## config.mk

```make
export PLATFORM = ihp-sg13g2
export DESIGN_NAME = uart_frame_parser
export DESIGN_NICKNAME = d
export VERILOG_FILES = /design/src/rtl/uart_frame_parser.sv
export SDC_FILE = /design/constraint.sdc
export NUM_CORES = 1
export LEC_CHECK = 0
export BUFFER_PORTS_ARGS = -buffer_cell sg13g2_buf_2
export CORE_ASPECT_RATIO = 1.2
export CORE_MARGIN = 22
export CORE_UTILIZATION = 65
export DETAILED_ROUTE_END_ITERATION = 8
export GPL_TIMING_DRIVEN = 0
export PLACE_DENSITY = 0.85
export SLEW_MARGIN = 20
export SYNTH_ARGS = -nofsm -noshare
export SYNTH_HDL_FRONTEND = slang
export SYNTH_SLANG_ARGS = --single-unit
export TNS_END_PERCENT = 5
```

## constraint.sdc

```tcl
create_clock -name clk -period 3.8 [get_ports clk]
set_input_delay 0.76 -clock clk [delete_from_list [all_inputs] [get_ports clk]]
set_output_delay 0.76 -clock clk [all_outputs]
set_load 0.02 [all_outputs]
```

## src/rtl/uart_frame_parser.sv

```systemverilog
// uart_frame_parser
// Picks SYNC/LEN/PAYLOAD/CHK frames out of the UART receiver byte stream.
// It verifies the XOR checksum and replays good payloads as a valid/ready
// stream with a last marker. Rejected frames raise frame_err with a reason code.
module uart_frame_parser #(
  parameter logic [7:0] SYNC_BYTE      = 8'hA5,
  parameter int         MAX_LEN        = 16,
  parameter int         TIMEOUT_CYCLES = 1000000
) (
  input  logic       clk,
  input  logic       reset_n,
  input  logic [7:0] rx_data,
  input  logic       rx_valid,
  output logic [7:0] out_data,
  output logic       out_valid,
  output logic       out_last,
  input  logic       out_ready,
  output logic       frame_ok,
  output logic       frame_err,
  output logic [1:0] err_code,
  output logic [7:0] drop_cnt
);

  localparam int IDX_W  = $clog2(MAX_LEN + 1);
  localparam int ADDR_W = (MAX_LEN > 1) ? $clog2(MAX_LEN) : 1;
  localparam int TMO_W  = $clog2(TIMEOUT_CYCLES);

  localparam logic [TMO_W-1:0] TMO_LAST = TMO_W'(TIMEOUT_CYCLES - 1);
  localparam logic [IDX_W-1:0] IDX_ONE  = IDX_W'(1);

  localparam logic [1:0] ERR_LEN = 2'b01;
  localparam logic [1:0] ERR_CHK = 2'b10;
  localparam logic [1:0] ERR_TMO = 2'b11;

  typedef enum logic [2:0] {
    S_IDLE,
    S_LEN,
    S_PAYLOAD,
    S_CHECK,
    S_DRAIN
  } state_t;

  // Saturating increment for the 8-bit drop counter.
  function automatic logic [7:0] sat_inc8(input logic [7:0] v);
    return (v == 8'hFF) ? v : v + 8'd1;
  endfunction

  // True when a LEN byte is a usable payload length.
  function automatic logic len_ok(input logic [7:0] v);
    return (v != 8'd0) && (32'(v) <= 32'(MAX_LEN));
  endfunction

  state_t           state_q, state_d;
  logic             rx_valid_q, rx_valid_d;
  logic [IDX_W-1:0] len_q, len_d;
  logic [IDX_W-1:0] idx_q, idx_d;
  logic [IDX_W-1:0] rd_q, rd_d;
  logic [7:0]       chk_q, chk_d;
  logic [TMO_W-1:0] tmo_q, tmo_d;
  logic             frame_ok_q, frame_ok_d;
  logic             frame_err_q, frame_err_d;
  logic [1:0]       err_code_q, err_code_d;
  logic [7:0]       drop_cnt_q, drop_cnt_d;

  logic             byte_stb;
  logic             pay_we;
  logic [7:0]       pay_mem [MAX_LEN];

  // One strobe per rising edge of rx_valid, so level-held valid counts once.
  assign byte_stb = rx_valid & ~rx_valid_q;

  // Next-state, checksum, timeout and status pulse generation.
  always_comb begin
    state_d     = state_q;
    rx_valid_d  = rx_valid;
    len_d       = len_q;
    idx_d       = idx_q;
    rd_d        = rd_q;
    chk_d       = chk_q;
    tmo_d       = '0;
    frame_ok_d  = 1'b0;
    frame_err_d = 1'b0;
    err_code_d  = err_code_q;
    drop_cnt_d  = drop_cnt_q;
    pay_we      = 1'b0;

    unique case (state_q)
      S_IDLE: begin
        if (byte_stb && (rx_data == SYNC_BYTE)) begin
          state_d = S_LEN;
        end
      end

      S_LEN, S_PAYLOAD, S_CHECK: begin
        if (byte_stb) begin
          // A byte arriving on the expiry cycle wins over the timeout.
          tmo_d = '0;
          if (state_q == S_LEN) begin
            if (len_ok(rx_data)) begin
              len_d   = rx_data[IDX_W-1:0];
              chk_d   = rx_data;
              idx_d   = '0;
              state_d = S_PAYLOAD;
            end else begin
              frame_err_d = 1'b1;
              err_code_d  = ERR_LEN;
              state_d     = S_IDLE;
            end
          end else if (state_q == S_PAYLOAD) begin
            pay_we = 1'b1;
            chk_d  = chk_q ^ rx_data;
            idx_d  = idx_q + IDX_ONE;
            if (idx_q == len_q - IDX_ONE) begin
              state_d = S_CHECK;
            end
          end else begin
            if (rx_data == chk_q) begin
              frame_ok_d = 1'b1;
              rd_d       = '0;
              state_d    = S_DRAIN;
            end else begin
              frame_err_d = 1'b1;
              err_code_d  = ERR_CHK;
              state_d     = S_IDLE;
            end
          end
        end else if (tmo_q == TMO_LAST) begin
          frame_err_d = 1'b1;
          err_code_d  = ERR_TMO;
          state_d     = S_IDLE;
        end else begin
          tmo_d = tmo_q + 1'b1;
        end
      end

      S_DRAIN: begin
        // Bytes arriving while the payload is still being replayed are lost.
        if (byte_stb) begin
          drop_cnt_d = sat_inc8(drop_cnt_q);
        end
        if (out_ready) begin
          if (rd_q == len_q - IDX_ONE) begin
            state_d = S_IDLE;
          end else begin
            rd_d = rd_q + IDX_ONE;
          end
        end
      end

      default: state_d = S_IDLE;
    endcase
  end

  // Control and status registers, cleared asynchronously.
  always_ff @(posedge clk or negedge reset_n) begin
    if (!reset_n) begin
      state_q     <= S_IDLE;
      rx_valid_q  <= 1'b0;
      len_q       <= '0;
      idx_q       <= '0;
      rd_q        <= '0;
      chk_q       <= '0;
      tmo_q       <= '0;
      frame_ok_q  <= 1'b0;
      frame_err_q <= 1'b0;
      err_code_q  <= 2'b00;
      drop_cnt_q  <= 8'd0;
    end else begin
      state_q     <= state_d;
      rx_valid_q  <= rx_valid_d;
      len_q       <= len_d;
      idx_q       <= idx_d;
      rd_q        <= rd_d;
      chk_q       <= chk_d;
      tmo_q       <= tmo_d;
      frame_ok_q  <= frame_ok_d;
      frame_err_q <= frame_err_d;
      err_code_q  <= err_code_d;
      drop_cnt_q  <= drop_cnt_d;
    end
  end

  // Payload buffer; contents are only read in DRAIN, so no reset is needed.
  always_ff @(posedge clk) begin
    if (pay_we) begin
      pay_mem[idx_q[ADDR_W-1:0]] <= rx_data;
    end
  end

  // Output stream is gated by DRAIN so every output reads 0 outside it.
  always_comb begin
    out_valid = (state_q == S_DRAIN);
    out_data  = out_valid ? pay_mem[rd_q[ADDR_W-1:0]] : 8'd0;
    out_last  = out_valid && (rd_q == len_q - IDX_ONE);
  end

  assign frame_ok  = frame_ok_q;
  assign frame_err = frame_err_q;
  assign err_code  = err_code_q;
  assign drop_cnt  = drop_cnt_q;

endmodule

```

[After elaboration in Yosys (flattened, before gate mapping)]
Memory sizes are Yosys's and may differ from the RTL's.
Index checks and enable logic that the tools add are counted.
Word-level totals
  flip-flop bits (word level): 59
  bits in writable memories: 128
  input bits: 12
  output and inout bits: 22
  logic and storage cells: 113
  memories kept: 1
Memories
  pay_mem: words 16, bits a word 8, rd ports 1, clocked after memory_dff 0, write ports 1, RTL line 67  | logic [7:0] pay_mem [MAX_LEN];
Cells by class
  $add $sub $neg: 5
  magnitude comparators: 1
  equal/unequal tests: 24
  multiplexer cells: 52
  bitwise logic cells: 4
  reduce and logical (&&, ||, !) cells: 15
Operators by type and width (number)
  two-way mux 20 bit: 3
  two-way mux 5 bit: 9
  two-way mux 8 bit: 4
  two-way mux 3 bit: 9
  adder 20 x 1 -> 20 bit (second input constant): 1
  equality test 20 bit (second input constant): 1
  two-way mux 1 bit: 18
  equality test 8 bit (second input constant): 2
  two-way mux 2 bit: 7
  inequality test 2 bit (second input constant): 6
  inequality test 3 bit (second input constant): 4
  adder 5 x 1 -> 5 bit (second input constant): 2
  equality test 5 bit: 2
  case mux 5 bit (2 select lines): 1
  AND reduction 5 bit: 2
  case mux 3 bit (3 select lines): 1
  adder 8 x 1 -> 8 bit (second input constant): 1
  equality test 8 bit: 1
  <= comparator 8 x 5 -> 1 bit (second input constant): 1
  AND reduction 4 bit: 2
  nonzero test 8 bit: 1
  XOR 8 bit: 1
  AND reduction 7 bit: 1
  equality test 3 x 2 -> 1 bit (second input constant): 2
  12 further kinds: 19

[Logic depth before layout (Yosys ltp)]
Gate-level depths: netlist of the first run.
  depth in word-level cells: 7
  mapped depth: 8
  mapped depth without buffers: 7

[Worst setup path after synthesis of the first run]
No wires, ideal clock.
  path kind: flip-flop to output port
  from: reg rd_q[2]
  to: out out_data[1]
  data arrival time: 1.221 ns
  data required time: 3.040 ns
  path slack: 1.819 ns
  stages on the path, launching flop included: 7
  cell sequence: dfrbpq_1 -> buf_2 -> buf_2 -> buf_2 -> mux4_1 -> mux4_1 -> and2_1
On the way
  cells in the longest elaborated chain, start to end: 2
RTL lines
  from (decl): RTL line 57  | logic [IDX_W-1:0] rd_q, rd_d;
  from (signal assigned): RTL line 173  | rd_q <= rd_d;
  memory read (16 x 8 bit)
  two-way mux 8 bit: RTL line 193  | out_data = out_valid ? pay_mem[rd_q[ADDR_W-1:0]] : 8'd0;
  to (decl): RTL line 14  | output logic [7:0] out_data,
No other way between the ends.

[Worst setup path after layout of the first run]
  from: reg rd_q[2]
  to: out out_data[3]
Same word-level chain as after synthesis.

==> results of run 1 <==
==> kinds of logic after synthesis <==
group	count (synthesis)	share of synthesized area
flops	187	0.548
xor+xnor	44	0.0382
other cells	1	0.000434
mux	170	0.226
buf+inv	85	0.0410
compound gates	66	0.0385
simple gates	201	0.108
==> cell type report <==
cell class                      instances  area [sq um]
Sequential cell                       187          9160
Clock buffer                           49          1500
Fill cell                             899          5490
Buffer                                 68           593
Inverter                               17          92.5
Clock inverter                          5          27.2
Multi-Input combinational cell        481          6870
Tie cell                              128           929
Timing Repair Buffer                   89           706
==> sequential cells by signal (all words and copies together), names as in the netlist <==
name        flops
len_q           5
frame_ok        1
idx_q           5
chk_q           8
rx_valid_q      1
frame_err       1
rd_q            5
pay_mem       128
state_q         3
tmo_q          20
err_code        2
drop_cnt        8
==> worst max path at each step <==
stage,start,end,slack [ns]
final,rd_q[2],out_data[3],0.62
after global routing,rd_q[2],out_data[3],0.48
after CTS,rd_q[2],out_data[3],0.60
after detailed placement,rd_q[2],out_data[3],1.03
after global placement,rd_q[2],out_data[3],1.52
after floorplan,rd_q[2],out_data[1],1.82
==> cells in the final DEF (no fill, tap or decap), drive strengths merged, types with 17 or more instances in the layout <==
cell,synthesis,routed
xor2,26,26
mux2,135,135
xnor2,18,18
mux4,35,35
nand3,20,20
inv,17,22
nor2b,17,17
nor2,52,52
dfrbpq,187,187
nor3,21,21
a21oi,25,25
tiehi,1,128
buf,68,206
nand2,32,32
o21ai,29,29
==> metal layers <==
metal,share of wire,vias to the layer above,track usage
Metal1,-,3259,-
Metal2,0.52,3047,0.277
Metal3,0.42,236,0.158
Metal4,0.056,6,0.00743
Metal5,0.00074,-,0
==> critical path, cell delays in order, from the launching register on <==
cell	delay (ns)
dfrbpq_1	0.17
buf_2	0.11
buf_2	0.14
buf_1	0.24
buf_2	0.20
buf_1	0.43
mux4_1	0.36
mux4_1	0.19
and2_1	0.11
buf_2	0.11
==> metrics by stage <==
stage / hold WS [ns] / utilization / instances / setup WS, ns
after global placement: 0.271 / 0.707 / 914 / 1.52
final: 0.283 / 0.784 / 1024 / 0.617
after detailed placement: 0.276 / 0.723 / 970 / 1.03
after global routing: 0.303 / 0.784 / 1024 / 0.483
after CTS: 0.284 / 0.784 / 1024 / 0.603
after floorplan: 0.262 / - / 881 / 1.82
==> report_power, final <==
group / switching (mW) / internal (mW) / total [mW]
clock: 0.609 / 1.25 / 1.86
combinational: 0.389 / 0.528 / 0.917
sequential: 0.0251 / 2.75 / 2.77
==> qor_table.md, run 1 <==
| Metric | This run | Unit |
|---|---|---|
| Transition at the pin with the smallest max-transition slack | 0.513 | ns |
| Number of different library cells in the post-synthesis netlist | 36 | - |
| Number of hold buffers added after cts | 0 | - |
| Hold Path Depth | 2 | - |
| Final Critical Period | 3.18 | ns |
| Flip-flop and latch count after synthesis | 187 | - |
| Clock edge transition at the registers on the reported setup and hold paths | 0.03 | ns |
| Total number of vias | 6548 | - |
| Cell types with the largest area share after synthesis | dfrbpq_1, mux2_1, mux4_1 | - |
| Clock tree root driver cell | buf_8 | - |
| Leak pwr | 495 | nW |
| Post-route DRC | 0 | - |
| Setup repair after global routing missed its margin | false | - |
| Cell count after synthesis | 754 | - |
| Setup Total Neg Slack | 0 | ns |
| First-pass GRT wire length | 49.6 | mm |
| Area enclosed by the die boundary | 41800 | sq um |
| Total power of the final layout | 5.55 | mW |
| Maximum number of pins on one net before global-route repair | 17 | - |
| Post-Synthesis Cell Area | 16700 | sq um |
| Worst Skew | 0.00822 | ns |
| Count of pins on the block boundary | 34 | - |
| GRT Residual Overflow | 0 | - |
| Initial Util | 0.659 | - |
| Register area share after synthesis | 0.548 | - |
| Worst slew slack as a fraction of its limit | 0.795 | - |
| Max-fanout violation count | 1 | - |
| Routed WL per cell | 31.8 | um |
| Number of global-route vias before repair | 6715 | - |
| Crit path capture type | output port | - |
| Min-Delay Endpoint | pay_mem[12][4] | - |
| Violations in the final reports | fanout limit | - |
| All-Layer GR Usage | 0.107 | - |
| TritonCTS clock tree | built | - |
| Startpoint-to-endpoint class of the critical path | flop to output port | - |
| Growth of design area from synthesis to finish | 18.9 | % |
| Beginning of the worst register-to-register path | state_q[1] | - |
| Metal3 wire len | 13.7 | mm |
| Number of hold violations in the final report | 0 | - |
| Metal4 Wirelength | 1.82 | mm |
| Violation count after the first detailed-route iteration | 386 | - |
| Pins Over Slew Limit | 0 | - |
| Standard-cell row count | 46 | - |
| Antenna viol nets, final | 0 | - |
| Number of tap cells added at floorplan | 0 | - |
| Ratio of cells with drive above 1 in the final layout | 0.108 | - |
| Final worst path period share | 0.838 | - |
| R2R cell count | 8 | - |
| Number of input and output port buffers inserted | 33 | - |
| Cell area after layout | 19900 | sq um |
| Pwr per Cell Area | 279 | nW/um^2 |
| Cell with the most instances after synthesis | dfrbpq_1 | - |
| Top_reg_cell synth | dfrbpq_1 | - |
| Fmax | 314 | MHz |
| Floorplan die width | 190 | um |
| Post-synthesis average cell area | 22.2 | sq um |
| Nets@finish | 1033 | - |
| Yosys top cell by area | dfrbpq_1 | - |
| CP required | 3.04 | ns |
| CTS HTree Levels | 5 | - |
| Cell area reported after detailed placement | 18300 | sq um |
| Largest fanout of any net on the critical path | 8 | - |
| DRT Pass-1 Iters | 4 | - |
| Crit Reg-Reg Endpoint | rd_q[3] | - |
| Antenna violations before repair | 0 | - |
| Post-detailed-routing wire length | 32.5 | mm |
| Type of element launching the critical path | flop | - |
| Routability cong. | 0.544 | - |
| Count of maximum capacitance violations | 0 | - |
| Proportion of netlist area held by the largest area contributor | 0.548 | - |
| Final antenna diode count | 0 | - |
| Max VDD drop | 1.67 | mV |
| Setup Buffers After CTS | 0 | - |
| Worst-case register-to-register setup slack | 1.97 | ns |
| Post-detailed-placement half-perimeter wirelength | 23.7 | mm |
| Final setup violating endpoints | 0 | - |
| Total core area | 25400 | sq um |
| CTS Sinks | 187 | - |
| Wire length on Metal2 | 16.9 | mm |
| Via-to-Cell Ratio | 6.39 | - |
| Die height | 220 | um |
| Yosys warning count | 1 | - |
| Classification of the worst-slack hold path | flop to flop | - |
| Clock latency reported for the late side of the worst-skew pair | 0.38 | ns |
| Data arrival time of the critical path | 2.42 | ns |
| Total CTS buffers | 49 | - |
| Hold path startpoint | pay_mem[12][4] | - |
| Clock Path Buffers | 3 | - |
| Post-CTS Resized | 0 | - |
| Top cell types by occurrence after synthesis | dfrbpq_1, mux2_1, nor2_1 | - |
| Outcome | complete, but fails checks | - |
(Power assumes the default switching activity.)
==> inputs of run 2 (changes only) <==
--- a/config.mk
+++ b/config.mk
@@ -8,10 +8,10 @@
 export BUFFER_PORTS_ARGS = -buffer_cell sg13g2_buf_2
 export CORE_ASPECT_RATIO = 1.2
 export CORE_MARGIN = 22
-export CORE_UTILIZATION = 65
+export CORE_UTILIZATION = 55
 export DETAILED_ROUTE_END_ITERATION = 8
 export GPL_TIMING_DRIVEN = 0
-export PLACE_DENSITY = 0.85
+export PLACE_DENSITY = 0.76
 export SLEW_MARGIN = 20
 export SYNTH_ARGS = -nofsm -noshare
 export SYNTH_HDL_FRONTEND = slang
==> constraint.sdc (replaced) <==
create_clock -name clk -period 2.8 [get_ports clk]
set_input_delay 0.56 -clock clk [delete_from_list [all_inputs] [get_ports clk]]
set_output_delay 0.56 -clock clk [all_outputs]
set_load 0.02 [all_outputs]
==> qor_table.md, run 2 (same netlist as run 1, synthesis figures left out) <==
| Metric | This run | Unit | vs previous |
|---|---|---|---|
| Outcome | complete, but fails checks | - | unchanged |
| Violations in the final reports | fanout limit | - | unchanged |
| Final setup violating endpoints | 0 | - | unchanged |
| Setup Total Neg Slack | 0 | ns | unchanged |
| Nets@finish | 1033 | - | unchanged |
| Initial Util | 0.557 | - | was 0.659 |
| Die height | 235 | um | was 220 um |
| Max-fanout violation count | 1 | - | unchanged |
| GRT Residual Overflow | 0 | - | unchanged |
| Worst slew slack as a fraction of its limit | 0.817 | - | was 0.795 |
| Growth of design area from synthesis to finish | 19.0 | % | was 18.9% |
| Highest-count cells in the layout ignoring fill and taps | dfrbpq_1, mux2_1, tiehi | - | unchanged |
| Wire length on Metal2 | 17.6 | mm | was 16.9 mm |
| Crit path capture type | output port | - | unchanged |
| Antenna viol nets, final | 0 | - | unchanged |
| Stages on worst setup path | 9 | - | unchanged |
| Clock latency reported for the late side of the worst-skew pair | 0.37 | ns | was 0.38 ns |
| All-Layer GR Usage | 0.0915 | - | was 0.107 |
| Metal3 wire len | 13.3 | mm | was 13.7 mm |
| Clock Path Buffers | 3 | - | unchanged |
| Beginning of the worst register-to-register path | state_q[1] | - | unchanged |
| CP required | 2.24 | ns | was 3.04 ns |
| DRT Pass-1 Iters | 5 | - | was 4 |
| Post-route DRC | 0 | - | unchanged |
| Via-to-Cell Ratio | 6.35 | - | was 6.39 |
| Metal4 Wirelength | 1.32 | mm | was 1.82 mm |
| Type of element launching the critical path | flop | - | unchanged |
| End of the critical path | out_data[0] | - | was out_data[3] |
| Worst path setup slack after routing | 0.186 | ns | was 0.617 ns |
| Hold path startpoint | drop_cnt[2] | - | was pay_mem[12][4] |
| Worst-case register-to-register setup slack | 1.04 | ns | was 1.97 ns |
| Count of pins on the block boundary | 34 | - | unchanged |
| R2R cell count | 8 | - | unchanged |
| Crit Reg-Reg Endpoint | rd_q[2] | - | was rd_q[3] |
| Post-detailed-routing wire length | 32.2 | mm | was 32.5 mm |
| Number of hold buffers added after cts | 0 | - | unchanged |
| Top Family by Delay on Critical Path | buffers and inverters | - | unchanged |
| Number of placed cells counting well taps | 970 | - | unchanged |
| Largest fanout of any net on the critical path | 8 | - | unchanged |
| Share of the core filled with cells | 0.662 | - | was 0.784 |
| Setup repair after global routing missed its margin | false | - | unchanged |
| Transition at the pin with the smallest max-transition slack | 0.460 | ns | was 0.513 ns |
| Ratio of cells with drive above 1 in the final layout | 0.111 | - | was 0.108 |
| Total number of vias | 6498 | - | was 6548 |
| Minimum setup slack after placement | 0.232 | ns | was 1.03 ns |
| Final Critical Period | 2.61 | ns |  |
| Total core area | 30000 | sq um | was 25400 sq um |
| Commonest non-fill, non-tap cell in the layout | dfrbpq_1 | - | unchanged |
| Floorplan die width | 203 | um | was 190 um |
| Clock edge transition at the registers on the reported setup and hold paths | 0.03 | ns | about the same |
| Area enclosed by the die boundary | 47700 | sq um | was 41800 sq um |
| First-pass GRT wire length | 48.8 | mm | was 49.6 mm |
| Number of global-route vias before repair | 6647 | - | was 6715 |
| Number of buffers and inverters on the critical path | 6 | - | unchanged |
| Total CTS buffers | 49 | - | unchanged |
| TritonCTS clock tree | built | - | unchanged |
| Number of standard cells in the final layout excluding fillers | 1024 | - | unchanged |
| Total power of the final layout | 7.52 | mW | was 5.55 mW |
| Data arrival time of the critical path | 2.05 | ns | was 2.42 ns |
| Pins Over Slew Limit | 0 | - | unchanged |
| Delay of the slowest cell on the worst path | 0.30 | ns | was 0.43 ns |
| Standard-cell row count | 50 | - | was 46 |
| Classification of the worst-slack hold path | flop to flop | - | unchanged |
| Worst Skew | 0.00471 | ns | was 0.00822 ns |
| Number of hold violations in the final report | 0 | - | unchanged |
| CTS Sinks | 187 | - | unchanged |
| Setup Buffers After CTS | 0 | - | unchanged |
| Routed WL per cell | 31.5 | um | was 31.8 um |
| Start point of the critical path | rd_q[2] | - | unchanged |
| Number of input and output port buffers inserted | 33 | - | unchanged |
| Max VDD drop | 4.61 | mV | was 1.67 mV |
| CTS HTree Levels | 5 | - | unchanged |
| Final worst path period share | 0.934 | - |  |
| Final antenna diode count | 0 | - | unchanged |
| Number of flip-flops under the largest register name | 128 | - | unchanged |
| Pwr per Cell Area | 378 | nW/um^2 | was 279 nW/um^2 |
| Post-CTS Resized | 2 | - | was 0 |
| Leak pwr | 769 | nW | was 495 nW |
| Number of tap cells added at floorplan | 0 | - | unchanged |
| Cell occurring most often along the worst timing path | buf_2 | - | unchanged |
| Routability cong. | 0.515 | - | was 0.544 |
| Top layer used by detailed routing | Metal5 | - | unchanged |
| Count of maximum capacitance violations | 0 | - | unchanged |
| Fmax | 383 | MHz |  |
| Post-detailed-placement half-perimeter wirelength | 23.7 | mm | about the same |
| Antenna violations before repair | 0 | - | unchanged |
| Number of fillers in the final layout | 1340 | - | was 899 |
| Slowest library cell on the worst path | mux4_1 | - | was buf_1 |
| Startpoint-to-endpoint class of the critical path | flop to output port | - | unchanged |
| Violation count after the first detailed-route iteration | 370 | - | was 386 |
| Maximum number of pins on one net before global-route repair | 17 | - | unchanged |
| Clock tree root driver cell | buf_8 | - | unchanged |
| Cell chain of the critical path | buf_2, buf_2, buf_2, buf_2, buf_2, mux4_1, mux4_1, and2_1, buf_2 | - | was buf_2, buf_2, buf_1, buf_2, buf_1, mux4_1, mux4_1, and2_1, buf_2 |
## run 2: cell types whose count changed in the layout (fill, tap and decap cells not counted)
cell and change:
buf_4 +1, buf_2 +2, buf_1 -3
## run 2: worst min-delay path by stage
stage	endpoint	slack, ns	depth (start not counted)
floorplan	pay_mem[14][4]	0.26	2
global route	rx_valid_q	0.27	1
detailed placement	pay_mem[14][4]	0.28	2
CTS	rx_valid_q	0.28	1
finish	drop_cnt[2]	0.29	1
global placement	pay_mem[12][4]	0.27	2
## run 2: area by class of cell
class / count / area [sq um] / area share
plain buffers: 68 / 593 / 0.0298
clock inverters: 5 / 27.2 / 0.00137
repair buffers: 89 / 717 / 0.0360
multi-input cells: 481 / 6870 / 0.345
clock buffers: 49 / 1500 / 0.0756
tie cells: 128 / 929 / 0.0467
inverters: 17 / 92.5 / 0.00465
flip-flops and latches: 187 / 9160 / 0.461
## run 2: per-stage QoR
step / cell area, sq um / hold WS [ns]
final: 19900 / 0.289
after global routing: 19900 / 0.267
after CTS: 19900 / 0.278
after detailed placement: 18300 / 0.281
after global placement: 17900 / 0.272
after floorplan: 17600 / 0.262
## run 2: power by group
group	internal, mW	switching [mW]
clock network	1.70	0.836
registers	3.73	0.0308
logic	0.716	0.512
total	6.15	1.38
## run 2: routing by layer
layer | vias up | GRT usage
Metal5 | - | 0
Metal4 | 2 | 0.00122
Metal3 | 211 | 0.133
Metal2 | 3011 | 0.245
Metal1 | 3274 | -
==> inputs of run 3 (changes only) <==
--- a/config.mk
+++ b/config.mk
@@ -9,9 +9,10 @@
 export CORE_ASPECT_RATIO = 1.2
 export CORE_MARGIN = 22
 export CORE_UTILIZATION = 55
+export CTS_BUF_LIST = sg13g2_buf_4 sg13g2_buf_8 sg13g2_buf_16
 export DETAILED_ROUTE_END_ITERATION = 8
 export GPL_TIMING_DRIVEN = 0
-export PLACE_DENSITY = 0.76
+export PLACE_DENSITY = 0.78
 export SLEW_MARGIN = 20
 export SYNTH_ARGS = -nofsm -noshare
 export SYNTH_HDL_FRONTEND = slang
==> qor_table.md, run 3 (same netlist as run 1, synthesis figures left out) <==
| Metric | This run | Unit | vs previous |
|---|---|---|---|
| Outcome | complete, but fails checks | - | unchanged |
| Violations in the final reports | fanout limit | - | unchanged |
| CP required | 2.24 | ns | about the same |
| All-Layer GR Usage | 0.0921 | - | was 0.0915 |
| Total core area | 30000 | sq um | unchanged |
| Type of element launching the critical path | flop | - | unchanged |
| Violation count after the first detailed-route iteration | 441 | - | was 370 |
| Worst path setup slack after routing | 0.199 | ns | was 0.186 ns |
| Worst slew slack as a fraction of its limit | 0.831 | - | was 0.817 |
| Cell area reported after detailed placement | 18300 | sq um | unchanged |
| Clock Path Buffers | 3 | - | unchanged |
| Cell area after layout | 19900 | sq um | about the same |
| Max VDD drop | 3.12 | mV | was 4.61 mV |
| Die height | 235 | um | unchanged |
| Post-detailed-placement half-perimeter wirelength | 23.4 | mm | was 23.7 mm |
| DRT Pass-1 Iters | 4 | - | was 5 |
| Final Critical Period | 2.60 | ns | was 2.61 ns |
| Standard-cell row count | 50 | - | unchanged |
| Pwr per Cell Area | 378 | nW/um^2 | about the same |
| Antenna violations before repair | 0 | - | unchanged |
| Number of global-route vias before repair | 6628 | - | was 6647 |
| Post-route DRC | 0 | - | unchanged |
| CTS Sinks | 187 | - | unchanged |
| Classification of the worst-slack hold path | flop to flop | - | unchanged |
| Number of input and output port buffers inserted | 33 | - | unchanged |
| Number of hold violations in the final report | 0 | - | unchanged |
| Clock edge transition at the registers on the reported setup and hold paths | 0.03 | ns | about the same |
| Floorplan die width | 203 | um | unchanged |
| Growth of design area from synthesis to finish | 19.0 | % | about the same |
| Max-fanout violation count | 1 | - | unchanged |
| Ratio of cells with drive above 1 in the final layout | 0.112 | - | was 0.111 |
| Transition at the pin with the smallest max-transition slack | 0.424 | ns | was 0.460 ns |
| Setup repair after global routing missed its margin | false | - | unchanged |
| Min-Delay Endpoint | pay_mem[4][4] | - | was drop_cnt[2] |
| Via-to-Cell Ratio | 6.28 | - | was 6.35 |
| Number of standard cells in the final layout excluding fillers | 1024 | - | unchanged |
| Clock latency reported for the late side of the worst-skew pair | 0.38 | ns | was 0.37 ns |
| Worst Skew | 0.0125 | ns | was 0.00471 ns |
| Startpoint-to-endpoint class of the critical path | flop to output port | - | unchanged |
| Post-detailed-routing wire length | 32.0 | mm | was 32.2 mm |
| Setup Total Neg Slack | 0 | ns | unchanged |
| TritonCTS clock tree | built | - | unchanged |
| Hold path startpoint | pay_mem[4][4] | - | was drop_cnt[2] |
| Crit path capture type | output port | - | unchanged |
| Clock tree root driver cell | buf_8 | - | unchanged |
| Nets@finish | 1033 | - | unchanged |
| Final antenna diode count | 0 | - | unchanged |
| Final setup violating endpoints | 0 | - | unchanged |
| Beginning of the worst register-to-register path | state_q[1] | - | unchanged |
| Number of fillers in the final layout | 1348 | - | was 1340 |
| First-pass GRT wire length | 49.1 | mm | was 48.8 mm |
| Number of tap cells added at floorplan | 0 | - | unchanged |
| Antenna viol nets, final | 0 | - | unchanged |
| Pins Over Slew Limit | 0 | - | unchanged |
| Slowest library cell on the worst path | mux4_1 | - | unchanged |
| Cell chain of the critical path | buf_2, buf_2, buf_2, buf_2, buf_2, mux4_1, mux4_1, and2_1, buf_2 | - | unchanged |
| Total number of vias | 6428 | - | was 6498 |
| Total CTS buffers | 49 | - | unchanged |
| Largest fanout of any net on the critical path | 8 | - | unchanged |
| Routability cong. | 0.506 | - | was 0.515 |
| Initial Util | 0.557 | - | unchanged |
| R2R cell count | 8 | - | unchanged |
| Setup Buffers After CTS | 0 | - | unchanged |
| Number of flip-flops under the largest register name | 128 | - | unchanged |
| Minimum setup slack after placement | 0.248 | ns | was 0.232 ns |
| Leak pwr | 765 | nW | was 769 nW |
| CTS HTree Levels | 5 | - | unchanged |
| Count of maximum capacitance violations | 0 | - | unchanged |
| Data arrival time of the critical path | 2.04 | ns | was 2.05 ns |
| GRT Residual Overflow | 0 | - | unchanged |
| Number of placed cells counting well taps | 970 | - | unchanged |
| Highest-count cells in the layout ignoring fill and taps | dfrbpq_1, mux2_1, tiehi | - | unchanged |
| Maximum number of pins on one net before global-route repair | 17 | - | unchanged |
| Hold Path Depth | 2 | - | was 1 |
| Count of pins on the block boundary | 34 | - | unchanged |
| Routed WL per cell | 31.3 | um | was 31.5 um |
| Commonest non-fill, non-tap cell in the layout | dfrbpq_1 | - | unchanged |
| Cell occurring most often along the worst timing path | buf_2 | - | unchanged |
| Fmax | 385 | MHz | was 383 MHz |
| Final worst path period share | 0.929 | - | was 0.934 |
| Area enclosed by the die boundary | 47700 | sq um | unchanged |
| Crit Reg-Reg Endpoint | pay_mem[13][7] | - | was rd_q[2] |
| Worst-case register-to-register setup slack | 1.10 | ns | was 1.04 ns |
| Delay of the slowest cell on the worst path | 0.30 | ns | about the same |
| Total power of the final layout | 7.53 | mW | was 7.52 mW |
[run 3: cell types whose count changed in the layout (fill, tap and decap cells not counted)]
cell,before,now
buf_2,52,53
buf_1,100,99
[run 3: worst max-delay path: cells and delay by family, from the launching register on]
family / cells / cell delay, ns
AND/OR/NAND/NOR: 1 / 0.09
flip-flops: 1 / 0.17
multiplexers: 2 / 0.49
buffers and inverters: 6 / 0.89
[run 3: worst max-delay path by stage]
stage	startpoint	end	slack [ns]	cells past startpoint
6_report	rd_q[2]	out_data[6]	0.20	9
3_5_place_dp	rd_q[2]	out_data[6]	0.25	9
2_1_floorplan	rd_q[2]	out_data[1]	1.02	6
3_3_place_gp	rd_q[2]	out_data[1]	0.74	7
5_1_grt	rd_q[2]	out_data[6]	0.07	9
4_1_cts	rd_q[2]	out_data[6]	0.02	9
[run 3: layer usage]
layer	routed length [um]	part of all wire	global-route usage
Metal5	0	0	0
Metal4	1220	0.038	0.00206
Metal3	13300	0.41	0.134
Metal2	17500	0.55	0.246
[run 3: power breakdown]
part	total (mW)	switching (mW)	internal (mW)
Combinational	1.23	0.513	0.717
Sequential	3.76	0.0309	3.73
Clock	2.54	0.836	1.70
Total	7.53	1.38	6.15
[run 3: cell type report]
type | instances | area (sq um) | area share
Buffer | 68 | 593 | 0.0298
Clock buffer | 49 | 1500 | 0.0756
Clock inverter | 5 | 27.2 | 0.00137
Inverter | 17 | 92.5 | 0.00465
Multi-Input combinational cell | 481 | 6870 | 0.345
Sequential cell | 187 | 9160 | 0.461
Tie cell | 128 | 929 | 0.0467
Timing Repair Buffer | 89 | 719 | 0.0361
[run 3: through the flow]
step / util / hold WS (ns)
after floorplan: - / 0.262
after CTS: 0.662 / 0.278
final: 0.662 / 0.288
after global placement: 0.598 / 0.271
after detailed placement: 0.611 / 0.278
after global routing: 0.662 / 0.271
[run 3: timing repair]
action	in CTS	in global routing
hold buffers	0	0
gates resized for setup	2	3
setup endpoints to repair	5	6
